## config.mk

```make
export PLATFORM = asap7
export DESIGN_NAME = video_timing_gen_flat
export DESIGN_NICKNAME = d
export VERILOG_FILES = /design/src/rtl/video_timing_gen_pkg.sv /design/src/rtl/video_timing_gen_if.sv /design/src/rtl/video_timing_gen_axis.sv /design/src/rtl/video_timing_gen.sv /design/src/flat_wrapper.sv
export SDC_FILE = /design/constraint.sdc
export NUM_CORES = 1
export LEC_CHECK = 0
export BUFFER_PORTS_ARGS = -buffer_cell BUFx2_ASAP7_75t_R
export CAP_MARGIN = 5
export CORE_MARGIN = 2
export CORE_UTILIZATION = 31
export CORNER = WC
export DETAILED_ROUTE_END_ITERATION = 16
export HOLD_SLACK_MARGIN = 5.0
export SETUP_SLACK_MARGIN = 5.0
export SYNTH_ARGS = -nofsm -noshare
export SYNTH_HDL_FRONTEND = slang
export SYNTH_SLANG_ARGS = --single-unit
export TNS_END_PERCENT = 30
```

## constraint.sdc

```tcl
# times in ps, capacitances in fF
create_clock -name i_Clk -period 1060 [get_ports i_Clk]
set_clock_uncertainty 15 [all_clocks]
set_input_delay 212 -clock i_Clk [delete_from_list [all_inputs] [get_ports i_Clk]]
set_output_delay 212 -clock i_Clk [all_outputs]
set_load 1 [all_outputs]
```

## src/rtl/video_timing_gen_pkg.sv

```systemverilog
// Shared constants for the raster timing generator: default 640x480 @ 25 MHz timing,
// counter width and sync polarity encodings, plus the sync-level helper.
package video_timing_pkg;

  localparam int DEF_COUNT_WIDTH   = 10;

  localparam int DEF_TOTAL_COLS    = 800;
  localparam int DEF_ACTIVE_COLS   = 640;
  localparam int DEF_H_FRONT_PORCH = 16;
  localparam int DEF_H_SYNC_WIDTH  = 96;

  localparam int DEF_TOTAL_ROWS    = 525;
  localparam int DEF_ACTIVE_ROWS   = 480;
  localparam int DEF_V_FRONT_PORCH = 10;
  localparam int DEF_V_SYNC_WIDTH  = 2;

  localparam bit SYNC_POL_LOW  = 1'b0;
  localparam bit SYNC_POL_HIGH = 1'b1;
  localparam bit DEF_SYNC_POL  = SYNC_POL_LOW;

  typedef struct packed {
    logic blank;
    logic sync;
  } axis_flags_t;

  // Converts "inside the sync window" into the pin level for the chosen polarity.
  function automatic logic sync_level(input logic asserted, input bit active_high);
    return active_high ? asserted : ~asserted;
  endfunction

endpackage

```

## src/rtl/video_timing_gen_if.sv

```systemverilog
// Raster timing bundle driven by video_timing_gen and consumed by downstream stages.
// o_Frame_Count exists only when VIDEO_TIMING_GEN_FRAME_CNT_EN is defined.
interface video_timing_if #(
  parameter int COUNT_WIDTH = video_timing_pkg::DEF_COUNT_WIDTH
);

  logic                   o_HSync;
  logic                   o_VSync;
  logic                   o_HBlank;
  logic                   o_VBlank;
  logic                   o_Active;
  logic [COUNT_WIDTH-1:0] o_Col_Count;
  logic [COUNT_WIDTH-1:0] o_Row_Count;
  logic                   o_Frame_Start;
`ifdef VIDEO_TIMING_GEN_FRAME_CNT_EN
  logic [7:0]             o_Frame_Count;
`endif

`ifdef VIDEO_TIMING_GEN_FRAME_CNT_EN
  modport master (
    output o_HSync, o_VSync, o_HBlank, o_VBlank, o_Active,
           o_Col_Count, o_Row_Count, o_Frame_Start, o_Frame_Count
  );
  modport slave (
    input  o_HSync, o_VSync, o_HBlank, o_VBlank, o_Active,
           o_Col_Count, o_Row_Count, o_Frame_Start, o_Frame_Count
  );
`else
  modport master (
    output o_HSync, o_VSync, o_HBlank, o_VBlank, o_Active,
           o_Col_Count, o_Row_Count, o_Frame_Start
  );
  modport slave (
    input  o_HSync, o_VSync, o_HBlank, o_VBlank, o_Active,
           o_Col_Count, o_Row_Count, o_Frame_Start
  );
`endif

endinterface

```

## src/rtl/video_timing_gen_axis.sv

```systemverilog
// One raster axis: terminal-count position counter plus registered blank/sync decode.
// Flags are decoded from the next count so they line up with the registered count.
module video_timing_axis
  import video_timing_pkg::*;
#(
  parameter int COUNT_WIDTH      = DEF_COUNT_WIDTH,
  parameter int TOTAL            = DEF_TOTAL_COLS,
  parameter int ACTIVE           = DEF_ACTIVE_COLS,
  parameter int FRONT_PORCH      = DEF_H_FRONT_PORCH,
  parameter int SYNC_WIDTH       = DEF_H_SYNC_WIDTH,
  parameter bit SYNC_ACTIVE_HIGH = DEF_SYNC_POL
) (
  input  logic                   clk,
  input  logic                   rst_n,
  input  logic                   i_advance,
  output logic                   o_terminal,
  output logic [COUNT_WIDTH-1:0] o_count,
  output logic                   o_blank,
  output logic                   o_sync,
  output logic                   o_active_next
);

  // One extra bit so a window ending exactly at 2**COUNT_WIDTH still compares correctly.
  localparam int EW = COUNT_WIDTH + 1;

  localparam logic [COUNT_WIDTH-1:0] LAST         = COUNT_WIDTH'(TOTAL - 1);
  localparam logic [EW-1:0]          ACTIVE_E     = EW'(ACTIVE);
  localparam logic [EW-1:0]          SYNC_START_E = EW'(ACTIVE + FRONT_PORCH);
  localparam logic [EW-1:0]          SYNC_END_E   = EW'(ACTIVE + FRONT_PORCH + SYNC_WIDTH);

  localparam axis_flags_t RESET_FLAGS = '{blank: 1'b0, sync: sync_level(1'b0, SYNC_ACTIVE_HIGH)};

  logic [COUNT_WIDTH-1:0] count_q, count_d;
  logic [EW-1:0]          count_e;
  axis_flags_t            flags_q, flags_d;

  assign o_terminal = (count_q == LAST);

  // NOTE: every always_comb output gets a default before any branch, so no latch is inferred.
  always_comb begin
    count_d = count_q;
    if (i_advance) begin
      count_d = o_terminal ? '0 : count_q + COUNT_WIDTH'(1);
    end
    count_e       = {1'b0, count_d};
    flags_d.blank = (count_e >= ACTIVE_E);
    flags_d.sync  = sync_level((count_e >= SYNC_START_E) && (count_e < SYNC_END_E),
                               SYNC_ACTIVE_HIGH);
  end

  assign o_active_next = ~flags_d.blank;

  // NOTE: state registers use non-blocking assignments so every flop samples pre-edge values.
  // NOTE: reset restores position (0,0) with its decoded flags, i.e. a valid raster point.
  always_ff @(posedge clk or negedge rst_n) begin
    if (!rst_n) begin
      count_q <= '0;
      flags_q <= RESET_FLAGS;
    end else begin
      count_q <= count_d;
      flags_q <= flags_d;
    end
  end

  assign o_count = count_q;
  assign o_blank = flags_q.blank;
  assign o_sync  = flags_q.sync;

endmodule

```

## src/rtl/video_timing_gen.sv

```systemverilog
// Free-running raster timing source (HSync/VSync/blanks/active/position/frame strobe).
// Define VIDEO_TIMING_GEN_FRAME_CNT_EN to add the 8-bit o_Frame_Count output.
module video_timing_gen
  import video_timing_pkg::*;
#(
  parameter int COUNT_WIDTH      = DEF_COUNT_WIDTH,
  parameter int TOTAL_COLS       = DEF_TOTAL_COLS,
  parameter int TOTAL_ROWS       = DEF_TOTAL_ROWS,
  parameter int ACTIVE_COLS      = DEF_ACTIVE_COLS,
  parameter int ACTIVE_ROWS      = DEF_ACTIVE_ROWS,
  parameter int H_FRONT_PORCH    = DEF_H_FRONT_PORCH,
  parameter int H_SYNC_WIDTH     = DEF_H_SYNC_WIDTH,
  parameter int V_FRONT_PORCH    = DEF_V_FRONT_PORCH,
  parameter int V_SYNC_WIDTH     = DEF_V_SYNC_WIDTH,
  parameter bit SYNC_ACTIVE_HIGH = DEF_SYNC_POL
) (
  input  logic          i_Clk,
  input  logic          i_Rst_n,
  input  logic          i_Enable,
  video_timing_if.master vid
);

  if (ACTIVE_COLS + H_FRONT_PORCH + H_SYNC_WIDTH > TOTAL_COLS) begin : g_bad_h_timing
    $error("video_timing_gen: horizontal active+porch+sync exceeds TOTAL_COLS");
  end
  if (ACTIVE_ROWS + V_FRONT_PORCH + V_SYNC_WIDTH > TOTAL_ROWS) begin : g_bad_v_timing
    $error("video_timing_gen: vertical active+porch+sync exceeds TOTAL_ROWS");
  end
  if ((TOTAL_COLS > 2**COUNT_WIDTH) || (TOTAL_ROWS > 2**COUNT_WIDTH)) begin : g_bad_width
    $error("video_timing_gen: COUNT_WIDTH too small for TOTAL_COLS/TOTAL_ROWS");
  end
  if ((H_SYNC_WIDTH < 1) || (V_SYNC_WIDTH < 1)) begin : g_bad_sync
    $error("video_timing_gen: sync widths must be at least 1");
  end

  logic                   h_terminal, v_terminal, v_advance;
  logic                   h_active_next, v_active_next;
  logic                   h_blank, v_blank, h_sync, v_sync;
  logic [COUNT_WIDTH-1:0] col, row;

  // The row only moves on the column wrap, so VSync and VBlank change at line boundaries.
  assign v_advance = i_Enable & h_terminal;

  video_timing_axis #(
    .COUNT_WIDTH      (COUNT_WIDTH),
    .TOTAL            (TOTAL_COLS),
    .ACTIVE           (ACTIVE_COLS),
    .FRONT_PORCH      (H_FRONT_PORCH),
    .SYNC_WIDTH       (H_SYNC_WIDTH),
    .SYNC_ACTIVE_HIGH (SYNC_ACTIVE_HIGH)
  ) u_h_axis (
    .clk           (i_Clk),
    .rst_n         (i_Rst_n),
    .i_advance     (i_Enable),
    .o_terminal    (h_terminal),
    .o_count       (col),
    .o_blank       (h_blank),
    .o_sync        (h_sync),
    .o_active_next (h_active_next)
  );

  video_timing_axis #(
    .COUNT_WIDTH      (COUNT_WIDTH),
    .TOTAL            (TOTAL_ROWS),
    .ACTIVE           (ACTIVE_ROWS),
    .FRONT_PORCH      (V_FRONT_PORCH),
    .SYNC_WIDTH       (V_SYNC_WIDTH),
    .SYNC_ACTIVE_HIGH (SYNC_ACTIVE_HIGH)
  ) u_v_axis (
    .clk           (i_Clk),
    .rst_n         (i_Rst_n),
    .i_advance     (v_advance),
    .o_terminal    (v_terminal),
    .o_count       (row),
    .o_blank       (v_blank),
    .o_sync        (v_sync),
    .o_active_next (v_active_next)
  );

  logic active_q, active_d;
  logic frame_start_q, frame_start_d;

  // Frame start marks the step from the last pixel of the frame to (0,0); disable blocks it.
  always_comb begin
    active_d      = h_active_next & v_active_next;
    frame_start_d = v_advance & v_terminal;
  end

  always_ff @(posedge i_Clk or negedge i_Rst_n) begin
    if (!i_Rst_n) begin
      active_q      <= 1'b1;
      frame_start_q <= 1'b0;
    end else begin
      active_q      <= active_d;
      frame_start_q <= frame_start_d;
    end
  end

`ifdef VIDEO_TIMING_GEN_FRAME_CNT_EN
  logic [7:0] frame_count_q, frame_count_d;

  always_comb begin
    frame_count_d = frame_count_q;
    if (frame_start_d) begin
      frame_count_d = frame_count_q + 8'd1;
    end
  end

  always_ff @(posedge i_Clk or negedge i_Rst_n) begin
    if (!i_Rst_n) begin
      frame_count_q <= 8'd0;
    end else begin
      frame_count_q <= frame_count_d;
    end
  end

  assign vid.o_Frame_Count = frame_count_q;
`endif

  assign vid.o_HSync       = h_sync;
  assign vid.o_VSync       = v_sync;
  assign vid.o_HBlank      = h_blank;
  assign vid.o_VBlank      = v_blank;
  assign vid.o_Active      = active_q;
  assign vid.o_Col_Count   = col;
  assign vid.o_Row_Count   = row;
  assign vid.o_Frame_Start = frame_start_q;

endmodule

```

## src/flat_wrapper.sv

```systemverilog
// flat-port wrapper written by rule: the top's interface ports become plain ports
module video_timing_gen_flat import video_timing_pkg::*;
#(
  parameter int COUNT_WIDTH      = DEF_COUNT_WIDTH,
  parameter int TOTAL_COLS       = DEF_TOTAL_COLS,
  parameter int TOTAL_ROWS       = DEF_TOTAL_ROWS,
  parameter int ACTIVE_COLS      = DEF_ACTIVE_COLS,
  parameter int ACTIVE_ROWS      = DEF_ACTIVE_ROWS,
  parameter int H_FRONT_PORCH    = DEF_H_FRONT_PORCH,
  parameter int H_SYNC_WIDTH     = DEF_H_SYNC_WIDTH,
  parameter int V_FRONT_PORCH    = DEF_V_FRONT_PORCH,
  parameter int V_SYNC_WIDTH     = DEF_V_SYNC_WIDTH,
  parameter bit SYNC_ACTIVE_HIGH = DEF_SYNC_POL
)
  (i_Clk, i_Rst_n, i_Enable, vid_o_HSync, vid_o_VSync, vid_o_HBlank, vid_o_VBlank, vid_o_Active, vid_o_Col_Count, vid_o_Row_Count, vid_o_Frame_Start);
  video_timing_if #(.COUNT_WIDTH(COUNT_WIDTH)) vid_i ();
  input  logic i_Clk;
  input  logic i_Rst_n;
  input  logic i_Enable;
  output wire logic [$bits(vid_i.o_HSync)-1:0] vid_o_HSync;
  output wire logic [$bits(vid_i.o_VSync)-1:0] vid_o_VSync;
  output wire logic [$bits(vid_i.o_HBlank)-1:0] vid_o_HBlank;
  output wire logic [$bits(vid_i.o_VBlank)-1:0] vid_o_VBlank;
  output wire logic [$bits(vid_i.o_Active)-1:0] vid_o_Active;
  output wire logic [$bits(vid_i.o_Col_Count)-1:0] vid_o_Col_Count;
  output wire logic [$bits(vid_i.o_Row_Count)-1:0] vid_o_Row_Count;
  output wire logic [$bits(vid_i.o_Frame_Start)-1:0] vid_o_Frame_Start;
  assign vid_o_HSync = vid_i.o_HSync;
  assign vid_o_VSync = vid_i.o_VSync;
  assign vid_o_HBlank = vid_i.o_HBlank;
  assign vid_o_VBlank = vid_i.o_VBlank;
  assign vid_o_Active = vid_i.o_Active;
  assign vid_o_Col_Count = vid_i.o_Col_Count;
  assign vid_o_Row_Count = vid_i.o_Row_Count;
  assign vid_o_Frame_Start = vid_i.o_Frame_Start;
  video_timing_gen #(.COUNT_WIDTH(COUNT_WIDTH), .TOTAL_COLS(TOTAL_COLS), .TOTAL_ROWS(TOTAL_ROWS), .ACTIVE_COLS(ACTIVE_COLS), .ACTIVE_ROWS(ACTIVE_ROWS), .H_FRONT_PORCH(H_FRONT_PORCH), .H_SYNC_WIDTH(H_SYNC_WIDTH), .V_FRONT_PORCH(V_FRONT_PORCH), .V_SYNC_WIDTH(V_SYNC_WIDTH), .SYNC_ACTIVE_HIGH(SYNC_ACTIVE_HIGH)) u_core (.i_Clk(i_Clk), .i_Rst_n(i_Rst_n), .i_Enable(i_Enable), .vid(vid_i));
endmodule
```

==> results of run 1 <==
through the flow:
step / hold WS, ps / total power, W / setup slack (ps) / utilization / instance area [um2]
2_1_floorplan: 87.11 / 0.00004427 / 514.2 / - / 21.13
6_report: 94.49 / 0.00006017 / 526.8 / 0.4009 / 24.92
5_1_grt: 99.93 / 0.00006329 / 518.1 / 0.4009 / 24.92
4_1_cts: 93.95 / 0.00006080 / 527.5 / 0.4009 / 24.92
3_3_place_gp: 95.58 / 0.00005126 / 444.3 / 0.3962 / 24.63
3_5_place_dp: 95.51 / 0.00005132 / 437.9 / 0.3962 / 24.63
worst max-delay path: stages:
cell and delay (ps):
BUFx2_ASAP7_75t_R 25, INVx1_ASAP7_75t_R 20, OR5x1_ASAP7_75t_R 88, NOR2x1_ASAP7_75t_R 89, AND3x1_ASAP7_75t_R 60, AO21x1_ASAP7_75t_R 39, OR5x1_ASAP7_75t_R 37
state kept, by name (all words and copies together), names as in the netlist:
| signal | count |
|---|---|
| u_core.u_h_axis.o_count | 10 |
| u_core.u_v_axis.o_sync | 1 |
| u_core.vid.o_Frame_Start | 1 |
| u_core.vid.o_Active | 1 |
| u_core.u_h_axis.o_sync | 1 |
| u_core.u_v_axis.o_count | 10 |
| u_core.u_v_axis.o_blank | 1 |
| u_core.u_h_axis.o_blank | 1 |
worst min-delay path by stage:
stage                                         startpoint                                    to  slack [ps]  cells past startpoint
CTS                 u_core.u_v_axis.o_count[0]$_DFF_PN0_  u_core.u_v_axis.o_count[0]$_DFF_PN0_          94                      1
global route        u_core.u_v_axis.o_count[0]$_DFF_PN0_  u_core.u_v_axis.o_count[0]$_DFF_PN0_         100                      1
global placement    u_core.u_v_axis.o_count[0]$_DFF_PN0_  u_core.u_v_axis.o_count[0]$_DFF_PN0_          96                      1
detailed placement  u_core.u_v_axis.o_count[0]$_DFF_PN0_  u_core.u_v_axis.o_count[0]$_DFF_PN0_          96                      1
finish              u_core.u_v_axis.o_count[0]$_DFF_PN0_  u_core.u_v_axis.o_count[0]$_DFF_PN0_          94                      1
floorplan           u_core.u_v_axis.o_count[0]$_DFF_PN0_  u_core.u_v_axis.o_count[0]$_DFF_PN0_          87                      1
placed cells by master, fill, tap and decap left out:
cell type and n:
AND2x2_ASAP7_75t_R 6, AND3x1_ASAP7_75t_R 6, AND4x1_ASAP7_75t_R 1, AND5x1_ASAP7_75t_R 2, AO211x2_ASAP7_75t_R 1, AO21x1_ASAP7_75t_R 7, AOI211x1_ASAP7_75t_R 2, AOI21x1_ASAP7_75t_R 1
BUFx2_ASAP7_75t_R 31, DFFASRHQNx1_ASAP7_75t_R 26, INVx1_ASAP7_75t_R 32, INVx3_ASAP7_75t_R 1, NAND2x1_ASAP7_75t_R 3, NOR2x1_ASAP7_75t_R 9, NOR3x1_ASAP7_75t_R 1, OA211x2_ASAP7_75t_R 1
OA21x2_ASAP7_75t_R 1, OAI21x1_ASAP7_75t_R 4, OR2x2_ASAP7_75t_R 5, OR3x1_ASAP7_75t_R 8, OR4x1_ASAP7_75t_R 4, OR5x1_ASAP7_75t_R 5, TIEHIx1_ASAP7_75t_R 26, XNOR2x1_ASAP7_75t_R 1
XNOR2x2_ASAP7_75t_R 10
cells by family (layout without fill, tap and decap cells):
| group | Yosys count | count (layout) | share of synthesized area |
|---|---|---|---|
| simple gates | 50 | 50 | 0.2358 |
| buf+inv | 34 | 64 | 0.08151 |
| flops | 26 | 26 | 0.4920 |
| compound gates | 17 | 17 | 0.09971 |
| xor+xnor | 11 | 11 | 0.08879 |
| other cells | 1 | 26 | 0.002183 |
where the power goes:
part / switching (W) / internal, W / total [W]
logic: 0.00000951 / 0.0000112 / 0.0000209
registers: 0.00000515 / 0.0000243 / 0.0000295
clock network: 0.00000714 / 0.00000266 / 0.00000980
total: 0.0000218 / 0.0000381 / 0.0000602
area by class of cell:
class                           instances  area [um2]
Multi-Input combinational cell         78       8.500
Inverter                               32       1.400
Clock buffer                            3      0.2187
Tie cell                               26       1.137
Sequential cell                        26       9.856
Tap cell                               58       1.691
Fill cell                             339       37.24
Timing Repair Buffer                   28       2.041
Clock inverter                          1     0.07290
routing by layer:
metal,up-vias,GRT usage,share of wire
M1,531,-,-
M2,730,0.07586,0.43
M3,74,0.05774,0.46
M4,17,0.009444,0.076
M5,0,0.01275,0.034
M6,0,0,0
M7,-,0,0
==> out/summary.md, run 1 <==
The flow ran to the end, and the final reports show no timing, DRC or antenna violations. The share of async-settable or async-resettable flops after synthesis came out at 1.000. The die span in y was 12.04 um.

The final cycle utilization of the critical path is 0.5031. The worst setup path is of the primary input to flop kind. For the finished layout, the period the worst path requires is 533.2 ps. The cell area that synthesis handed to floorplanning was 20.03 um2.

The run gives 298.2 um as the half-perimeter wire length of the detailed placement result. The tools report the wire length on M3 as 174 um. TritonCTS built the clock tree.

Number of setup buffers added after CTS: 0. The fraction of post-synthesis cell area in the top cell type by area was 0.4920; the pin count of the biggest net entering global routing was 27. Setup repair after global routing left no endpoint under its margin. For the length of routed M4 wiring, the log shows 29 um.

The first-pass GRT wire length was 607 um; the maximum clock rate was 1875 MHz. In this run the power density over the cells is 2415 nW/um2. The repair_antennas step left the layout with diodes totalling 0. Along the worst path, the maximum fanout reaches 12. The commonest register cell after synthesis was DFFASRHQNx1_ASAP7_75t_R. Yosys attributes the largest share of cell area to DFFASRHQNx1_ASAP7_75t_R 49%, XNOR2x2_ASAP7_75t_R 8.0%, INVx1_ASAP7_75t_R 7.0%, NOR2x1_ASAP7_75t_R 3.9%, OR3x1_ASAP7_75t_R 3.5%. The logs give 0.3223 for the starting density of the core and 0 for the number of pins with negative max-slew slack in the final report. Counting every instance in the synthesized netlist gives 139. The most common cell in the synthesized netlist is INVx1_ASAP7_75t_R. The routed wirelength normalized by instance count came out at 1.508 um. The analysis attributes to cell leakage a power of 217.6 nW.

The critical path ends at u_core.u_v_axis.o_sync$_DFF_PN1_. The min-delay analysis places its worst path in the category flop to flop. For the total count of hold-check failures in the final report, the log shows 0.

The capturing element type of the critical path is a flop. The routability-driven placement congestion ratio was 0.5159. The synthesized area divided by synthesized cell count was 0.1441 um2. For the count of nets after finishing, the log shows 198. Detailed routing inserted a total of 1352 vias. The count of clock tree sinks is 26.

The first TritonRoute pass finished after 3 iterations. The tools report the wire length reported by the detailed router as 380 um. The setup slack of the most critical reg-to-reg path is 532 ps, and the remaining global-route overflow is 0. The biggest area contributor in the post-synthesis netlist is DFFASRHQNx1_ASAP7_75t_R.

The count of warnings emitted by yosys was 1; the overall track demand over capacity in global routing was 0.03188. In this run the critical register-to-register path is launched from u_core.u_h_axis.o_count[2]$_DFF_PN0_. Once placement completed, the tool counted placed cells totaling 248. 29 I/O pins were placed.

The count of cells in the finished layout, fillers not included, comes to 252. The endpoint required time on the critical path is 1099 ps. After synthesis, the most frequently instantiated cells are 32 x INVx1_ASAP7_75t_R, 26 x DFFASRHQNx1_ASAP7_75t_R, 10 x XNOR2x2_ASAP7_75t_R, 9 x NOR2x1_ASAP7_75t_R, 8 x OR3x1_ASAP7_75t_R.

For the worst-skew pair, the clock arrives at the later sink with an insertion delay of 79 ps. Hold repair after CTS inserted 0 buffers. Once the clock tree was built, the resizer swapped 0 gates to a different size.

Capture instance of the worst register-to-register path: u_core.u_v_axis.o_sync$_DFF_PN1_. The logs give 1 for the number of H-tree levels and 29 for the total number of placement rows. For the pin with the worst max-slew slack, the measured transition is 185.3 ps. The tool flagged a number of max-cap violations equal to 0. The clock passes through at most 2 buffers. Share of cells above drive strength 1: 0.2887.

Compared with the post-synthesis result, the final layout area differs by 24.38%. Setup violations remaining at the end of the flow were counted as 0. The total CTS buffers was 3; the number of distinct library cells after synthesis was 25.

From left edge to right edge, the die measures 12.04 um. The tools report the share of synthesized area occupied by flip-flops and latches as 0.4920. The worst supply voltage drop on vdd is 0.0004958 V.

The tools report the die footprint as 144.9 um2. Tracing the worst setup path back leads to its startpoint at i_Enable. Clock tree synthesis selected as its root buffer the cell BUFx2_ASAP7_75t_R.

The length of routed wiring on M2 is 162 um, and the clock transition time at the flip-flop clock pins of the worst setup and hold paths is 75 ps. The tools report the number of DRC violations after detailed-routing iteration 0 as 20. The kind of launch point of the worst setup path was a primary input. The total of buffers placed on input and output ports works out to 28. The worst reg-to-reg path cell count came out at 6. The number of vias per cell is 5.365.

The headroom to the max-slew limit was 0.4209; the synthesized flop and latch total was 26. In the routed design, unresolved DRC markers number 0. The core region area was 62.15 um2; the via count of the first global-routing pass was 1181.

Once detail routing completed, the nets flagged for antenna violations numbered 0. The tools report the setup TNS as 0 ps. Data on the critical path arrives at its endpoint at 572 ps.
No activity file was read; power rests on OpenSTA's default activity.
==> run 2: changes to the inputs <==
==> constraint.sdc (replaced) <==
# times in ps, capacitances in fF
create_clock -name i_Clk -period 503 [get_ports i_Clk]
set_clock_uncertainty 15 [all_clocks]
set_input_delay 100.6 -clock i_Clk [delete_from_list [all_inputs] [get_ports i_Clk]]
set_output_delay 100.6 -clock i_Clk [all_outputs]
set_load 1 [all_outputs]
==> out/summary.md, run 2 (synthesized netlist as in run 1, its figures left out) <==
The run gives 0.03164 (-0.0002336) as the overall track demand over capacity in global routing. The slew at the pin closest to its max-slew limit is 181.8 ps (-3.503 ps), and the worst supply voltage drop on vdd is 0.001189 V (+140%). The non-filler instance count after layout is 263 (+4.4%).

The total CTS buffers came out at 3 (unchanged). For the wire length reported by the detailed router, the log shows 371 um (-2.4%). The capturing element type of the critical path was a flop.

Starting density of the core: 0.3223 (unchanged). Setup repair after global routing left no endpoint under its margin. For the total count of hold-check failures in the final report, the log shows 0 (unchanged). The run finished with clean final reports.

The kind of launch point of the worst setup path was a flop. The count of clock tree sinks came out at 26 (unchanged). The die outline width works out to 12.04 um (unchanged).

The total number of placement rows was 29 (unchanged); the wire length on M3 was 172 um (-1.1%). The count of filler cells inserted in the layout was 347 (+2.4%); the area growth from synthesis to final layout was 28.46%. The tools report the antenna diode count as 0 (unchanged). Clock transition time at the flip-flop clock pins of the worst setup and hold paths: 62 ps (-13 ps).

The via count of the first global-routing pass was 1223 (+3.6%). For the overall power of the completed layout, the log shows 0.0001298 W (+120%). The final cycle utilization of the critical path is 0.9559. The number of detailed-routing iterations run before antenna repair was 3 (unchanged); the cell count after placement was 260 (+4.8%).

The setup TNS is 0 ps (unchanged), and the number of nets still failing antenna checks after routing is 0 (unchanged). The count of nets after finishing was 210 (+6.1%). Number of setup buffers added after CTS: 0 (unchanged).

The half-perimeter wire length of the detailed placement result was 304.9 um (+2.2%). Leaving out fill and tap cells, the most frequent cells in the layout are 42 x BUFx2_ASAP7_75t_R, 32 x INVx1_ASAP7_75t_R, 26 x DFFASRHQNx1_ASAP7_75t_R, 26 x TIEHIx1_ASAP7_75t_R, 10 x XNOR2x2_ASAP7_75t_R. The routed wirelength normalized by instance count came out at 1.411 um (-6.5%). The endpoint required time on the critical path came out at 558 ps (-540 ps). The tools report the total via count in the routed design as 1410 (+4.3%). The run gives 0 (unchanged) as the final count of negative-setup-slack endpoints.

The total of buffers placed on input and output ports was 28 (unchanged). The count of maximum capacitance violations is 0 (unchanged). The tools report the headroom to the max-slew limit as 0.4318 (+0.01095). The setup slack of the most critical reg-to-reg path was 22 ps (-510 ps); the routability-driven placement congestion ratio was 0.5072 (-1.7%). The run gives 160 um (-1.2%) as the length of routed wiring on M2. Total power density per cell area: 5046 nW/um2 (+110%). The run gives 0 (unchanged) as the total of hold buffers inserted after clock tree synthesis. The root buffer cell chosen for the clock tree is BUFx2_ASAP7_75t_R. The share of cells above drive strength 1 is 0.3268 (+0.03817), and the insertion delay of the later-clocked pin in the worst-skew pair is 72 ps (-7 ps). The summed area of non-filler cells in the final layout was 25.73 um2 (+3.3%). The arrival time of the worst setup path came out at 536 ps (-36 ps). TritonCTS built the clock tree.

The die footprint was 144.9 um2 (unchanged); the length of routed M4 wiring was 25 um (-14%). The commonest non-fill, non-tap cell in the layout was BUFx2_ASAP7_75t_R. The run gives 0 (unchanged) as the remaining global-route overflow.

The tightest hold margin was 29.69 ps (-64.80 ps). Counting I/O delays and the setup requirement, the final critical path takes 480.8 ps. The pin count of the biggest net entering global routing was 27 (unchanged).

The number of H-tree levels is 1 (unchanged), and the I/O pin count is 29 (unchanged). The number of DRC violations after detailed-routing iteration 0 came out at 45 (+130%). The run gives 234.1 nW (+7.6%) as the cell leakage power. Type of the setup path with the least slack: flop to flop.

For the first-pass GRT wire length, the log shows 612 um (+0.82%). The number of vias per cell came out at 5.361 (about the same). The maximum number of buffers from clock root to sink is 2 (unchanged), and the number of gates given a new drive strength after cts is 0 (unchanged). The number of pins with negative max-slew slack in the final report was 0 (unchanged); the maximum net fanout on the critical path was 6 (-6). Static timing analysis puts the maximum clock frequency at 2080 MHz.

The core region area came out at 62.15 um2 (unchanged). The min-delay analysis places its worst path in the category primary input to asynchronous set/reset pin. The cell area reported after detailed placement was 25.52 um2 (+3.6%); the die span in y was 12.04 um (unchanged).

For the post-route DRC violation count, the log shows 0 (unchanged).
-- run 2: cell count changes in the layout (fill, tap and decap cells not counted), sizes merged --
cell and delta:
BUF +12, INV -1
-- run 2: power by group --
group / switching (W) / internal [W] / leakage [nW]
logic: 0.0000268 / 0.0000284 / 168
clock network: 0.0000130 / 0.00000486 / 2.83
registers: 0.00000540 / 0.0000511 / 63.3
-- run 2: layout make-up --
cell class | count | area [um2] | area share
Inverter | 32 | 1.400 | 0.05439
Multi-Input combinational cell | 78 | 8.500 | 0.3303
Tap cell | 58 | 1.691 | 0.06572
Sequential cell | 26 | 9.856 | 0.3830
Clock buffer | 3 | 0.2187 | 0.008499
Tie cell | 26 | 1.137 | 0.04419
Timing Repair Buffer | 40 | 2.931 | 0.1139
-- run 2: critical path, cell delays in order, from the launching register on --
cell                     delay (ps)
DFFASRHQNx1_ASAP7_75t_R         103
OR2x2_ASAP7_75t_R                44
OR5x1_ASAP7_75t_R                98
OR3x1_ASAP7_75t_R                68
XNOR2x1_ASAP7_75t_R              41
AO211x2_ASAP7_75t_R              37
OR5x1_ASAP7_75t_R                71
-- run 2: routing by layer --
metal  track usage  part of all wire
M6               0                 0
M7               0                 0
M4         0.01079             0.067
M5         0.01247             0.030
M3         0.05898              0.46
M2         0.07228              0.43
-- run 2: worst paths after layout --
path	from	endpoint	depth (start not counted)
max	u_core.u_h_axis.o_count[2]$_DFF_PN0_	u_core.u_v_axis.o_sync$_DFF_PN1_	6
min	i_Rst_n	u_core.u_v_axis.o_count[2]$_DFF_PN0_	1
max reg2reg	u_core.u_h_axis.o_count[2]$_DFF_PN0_	u_core.u_v_axis.o_sync$_DFF_PN1_	6
min reg2reg	u_core.u_v_axis.o_count[0]$_DFF_PN0_	u_core.u_v_axis.o_count[0]$_DFF_PN0_	1
max in group asynchronous	i_Rst_n	u_core.u_v_axis.o_sync$_DFF_PN1_	1
min in group i_Clk	i_Enable	u_core.u_h_axis.o_count[0]$_DFF_PN0_	2
-- run 2: per-stage QoR --
stage / util / setup slack (ps)
2_1_floorplan: - / 27.71
3_3_place_gp: 0.4105 / 26.22
3_5_place_dp: 0.4105 / 21.67
4_1_cts: 0.4140 / 20.94
5_1_grt: 0.4140 / 6.069
6_report: 0.4140 / 22.17
==> run 3: changes to the inputs <==
--- a/config.mk
+++ b/config.mk
@@ -11,6 +11,7 @@
 export CORE_UTILIZATION = 31
 export CORNER = WC
 export DETAILED_ROUTE_END_ITERATION = 16
+export GPL_TIMING_DRIVEN = 0
 export HOLD_SLACK_MARGIN = 5.0
 export SETUP_SLACK_MARGIN = 5.0
 export SYNTH_ARGS = -nofsm -noshare
==> out/summary.md, run 3 (synthesized netlist as in run 1, its figures left out) <==
The wire length reported by the detailed router came out at 374 um (+0.81%). The area growth from synthesis to final layout is 28.24%. The post-route DRC violation count was 0 (unchanged).

The tools report the kind of launch point of the worst setup path as a flop. Half-perimeter wire length of the detailed placement result: 293.7 um (-3.7%). Final count of negative-setup-slack endpoints: 0 (unchanged). The final cycle utilization of the critical path came out at 0.9572 (+0.001282). The die outline width is 12.04 um (unchanged), and the number of gates given a new drive strength after cts is 0 (unchanged). The share of cells above drive strength 1 is 0.3168 (-0.009998).

Among the stages of the critical path, the cell type that occurs most often is OR5x1_ASAP7_75t_R. For the number of nets still failing antenna checks after routing, the log shows 0 (unchanged). The run gives 0.5180 (+2.1%) as the routability-driven placement congestion ratio. The maximum clock rate is 2077 MHz (-0.13%), and the endpoint required time on the critical path is 561 ps (+3 ps). The starting density of the core was 0.3223 (unchanged). For the cell leakage power, the log shows 236.0 nW (+0.84%). Headroom to the max-slew limit: 0.4348 (+0.002952).

The post-layout minimum cycle time is 481.5 ps (+0.6447 ps). The tools report the capturing element type of the critical path as a flop. The run gives 38 (-16%) as the number of DRC violations after detailed-routing iteration 0.

The tools report the antenna diode count as 0 (unchanged). Count of maximum capacitance violations: 0 (unchanged). The overall power of the completed layout came out at 0.0001344 W (+3.5%). The run gives 2 (-1) as the number of detailed-routing iterations run before antenna repair. The worst setup path is of the flop to flop kind. The maximum net fanout on the critical path works out to 10 (+4). For the sequential fraction of design power, the log shows 0.448 (+0.012).

The count of filler cells inserted in the layout came out at 340 (-2.0%). The sequential cell area in the final layout was 9.856 um2 (unchanged). Fraction of power spent switching nets: 0.3422 (-0.006075). Worst supply voltage drop on vdd: 0.001085 V (-8.7%).

The run gives 0.00004599 W (+1.7%) as the net switching power of the design. The clock transition time at the flip-flop clock pins of the worst setup and hold paths is 68 ps (+6 ps), and the area of the multi-input gates is 8.500 um2 (unchanged). The worst hold path class is primary input to asynchronous set/reset pin. The via count of the first global-routing pass is 1217 (-0.49%), and the slew at the pin closest to its max-slew limit is 180.9 ps (-0.9447 ps). Number of vias per cell: 5.219 (-2.6%). The tools report the remaining global-route overflow as 0 (unchanged). The die span in y was 12.04 um (unchanged). In the layout the commonest cells are 37 x BUFx2_ASAP7_75t_R, 32 x INVx1_ASAP7_75t_R, 26 x DFFASRHQNx1_ASAP7_75t_R, 26 x TIEHIx1_ASAP7_75t_R, 10 x XNOR2x2_ASAP7_75t_R. For the I/O pin count, the log shows 29 (unchanged). The run gives 260 (-1.1%) as the non-filler instance count after layout. Die footprint: 144.9 um2 (unchanged). Leaving out fill and tap cells, the most frequent cell in the layout is BUFx2_ASAP7_75t_R. The run gives 3 (unchanged) as the total CTS buffers. The signal on the critical path passes through OR5x1 > NOR2x1 > BUFx6f > OAI21x1 > AO21x1 > BUFx3 > OR5x1. Setup repair after global routing left no endpoint under its margin.

The fraction of power consumed by combinational cells was 0.372 (-0.055). Total number of placement rows: 29 (unchanged). Total power density per cell area: 5230 nW/um2 (+3.7%). The logs give 0.180 (+0.042) for the power share of the clock group and 603 um (-1.5%) for the first-pass GRT wire length.

On the critical path, the stage with the largest delay is an instance of DFFASRHQNx1_ASAP7_75t_R. The tools report the overall track demand over capacity in global routing as 0.03155 (-0.00009552). Clock tree synthesis selected as its root buffer the cell BUFx2_ASAP7_75t_R. The logs give 540 ps (+3 ps) for the arrival time of the worst setup path and 0 ps (unchanged) for the setup TNS.

The pin count of the biggest net entering global routing was 27 (unchanged); the maximum number of buffers from clock root to sink was 2 (unchanged). The run finished with clean final reports. The tools report the core region area as 62.15 um2 (unchanged). TritonCTS built the clock tree.

The total of buffers placed on input and output ports came out at 28 (unchanged). The count of clock tree sinks is 26 (unchanged), and the maximum cell stage delay along the critical path is 135 ps (+32 ps). The number of H-tree levels is 1 (unchanged). The cell count after placement is 250 (-3.8%), and the count of nets after finishing is 206 (-1.9%). The internal power component is 0.00008815 W (+4.5%). The number of pins with negative max-slew slack in the final report was 0 (unchanged).

Routed wirelength normalized by instance count: 1.438 um (+2.0%). The total count of hold-check failures in the final report was 0 (unchanged); the total via count in the routed design was 1357 (-3.8%). The insertion delay of the later-clocked pin in the worst-skew pair was 76 ps (+4 ps).
-- run 3: changes by cell type in the layout (fill, tap and decap cells not counted), sizes merged --
cell	change
BUF	-3
-- run 3: area by class of cell --
cell class                 count  share of cell area
inverter                      32             0.05448
tap                           58             0.06583
sequential                    26              0.3837
buffer                         2            0.009081
tie                           26             0.04427
timing repair buffer          34             0.09648
multi-input combinational     78              0.3309
clock buffer                   4             0.01532
-- run 3: critical path: cells and delay by family, from the launching register on --
family,cells,cell delay [ps]
compound gates,2,51
buf+inv,2,74
flops,1,135
simple gates,3,202
-- run 3: what timing repair did --
item | in CTS | in global routing
setup buffers | 2 | 4
setup endpoints to repair | 2 | 2
pin swaps | 0 | 1
hold buffers | 0 | 0
-- run 3: per-stage QoR --
stage / cell area [um2] / util / worst slack (ps) / hold slack (ps)
finish: 25.69 / 0.4133 / 21.52 / 27.58
global route: 25.69 / 0.4133 / 4.685 / 27.86
CTS: 25.40 / 0.4086 / 7.779 / 28.81
detailed placement: 24.86 / 0.4000 / 1.194 / 96.07
global placement: 24.86 / 0.4000 / 0.6004 / 95.77
floorplan: 21.13 / - / 27.71 / 42.76
-- run 3: final timing paths --
check	cells past startpoint	slack (ps)	endpoint	from
setup / recovery	7	22	u_core.u_v_axis.o_sync$_DFF_PN1_	u_core.u_h_axis.o_count[4]$_DFF_PN0_
hold / removal	1	28	u_core.u_v_axis.o_count[4]$_DFF_PN0_	i_Rst_n
setup reg to reg	7	22	u_core.u_v_axis.o_sync$_DFF_PN1_	u_core.u_h_axis.o_count[4]$_DFF_PN0_
hold reg to reg	1	94	u_core.u_v_axis.o_count[0]$_DFF_PN0_	u_core.u_v_axis.o_count[0]$_DFF_PN0_
max in group asynchronous	1	351	u_core.u_v_axis.o_sync$_DFF_PN1_	i_Rst_n
min in group i_Clk	2	41	u_core.u_h_axis.o_count[0]$_DFF_PN0_	i_Enable
-- run 3: per-layer routing --
layer / global-route usage / wire (um) / vias up
M1: - / - / 546
M2: 0.07011 / 156 / 735
M3: 0.06001 / 178 / 60
M4: 0.01160 / 27 / 16
M5: 0.01219 / 11 / 0
M6: 0 / 0 / 0
M7: 0 / 0 / -
-- run 3: power by group through the flow --
stage               clock network, W   logic, W  registers, W
floorplan                          0  0.0000315     0.0000615
global placement                   0  0.0000445     0.0000630
detailed placement                 0  0.0000447     0.0000630
CTS                        0.0000249  0.0000478     0.0000608
global route               0.0000261  0.0000540     0.0000613
finish                     0.0000242  0.0000500     0.0000602
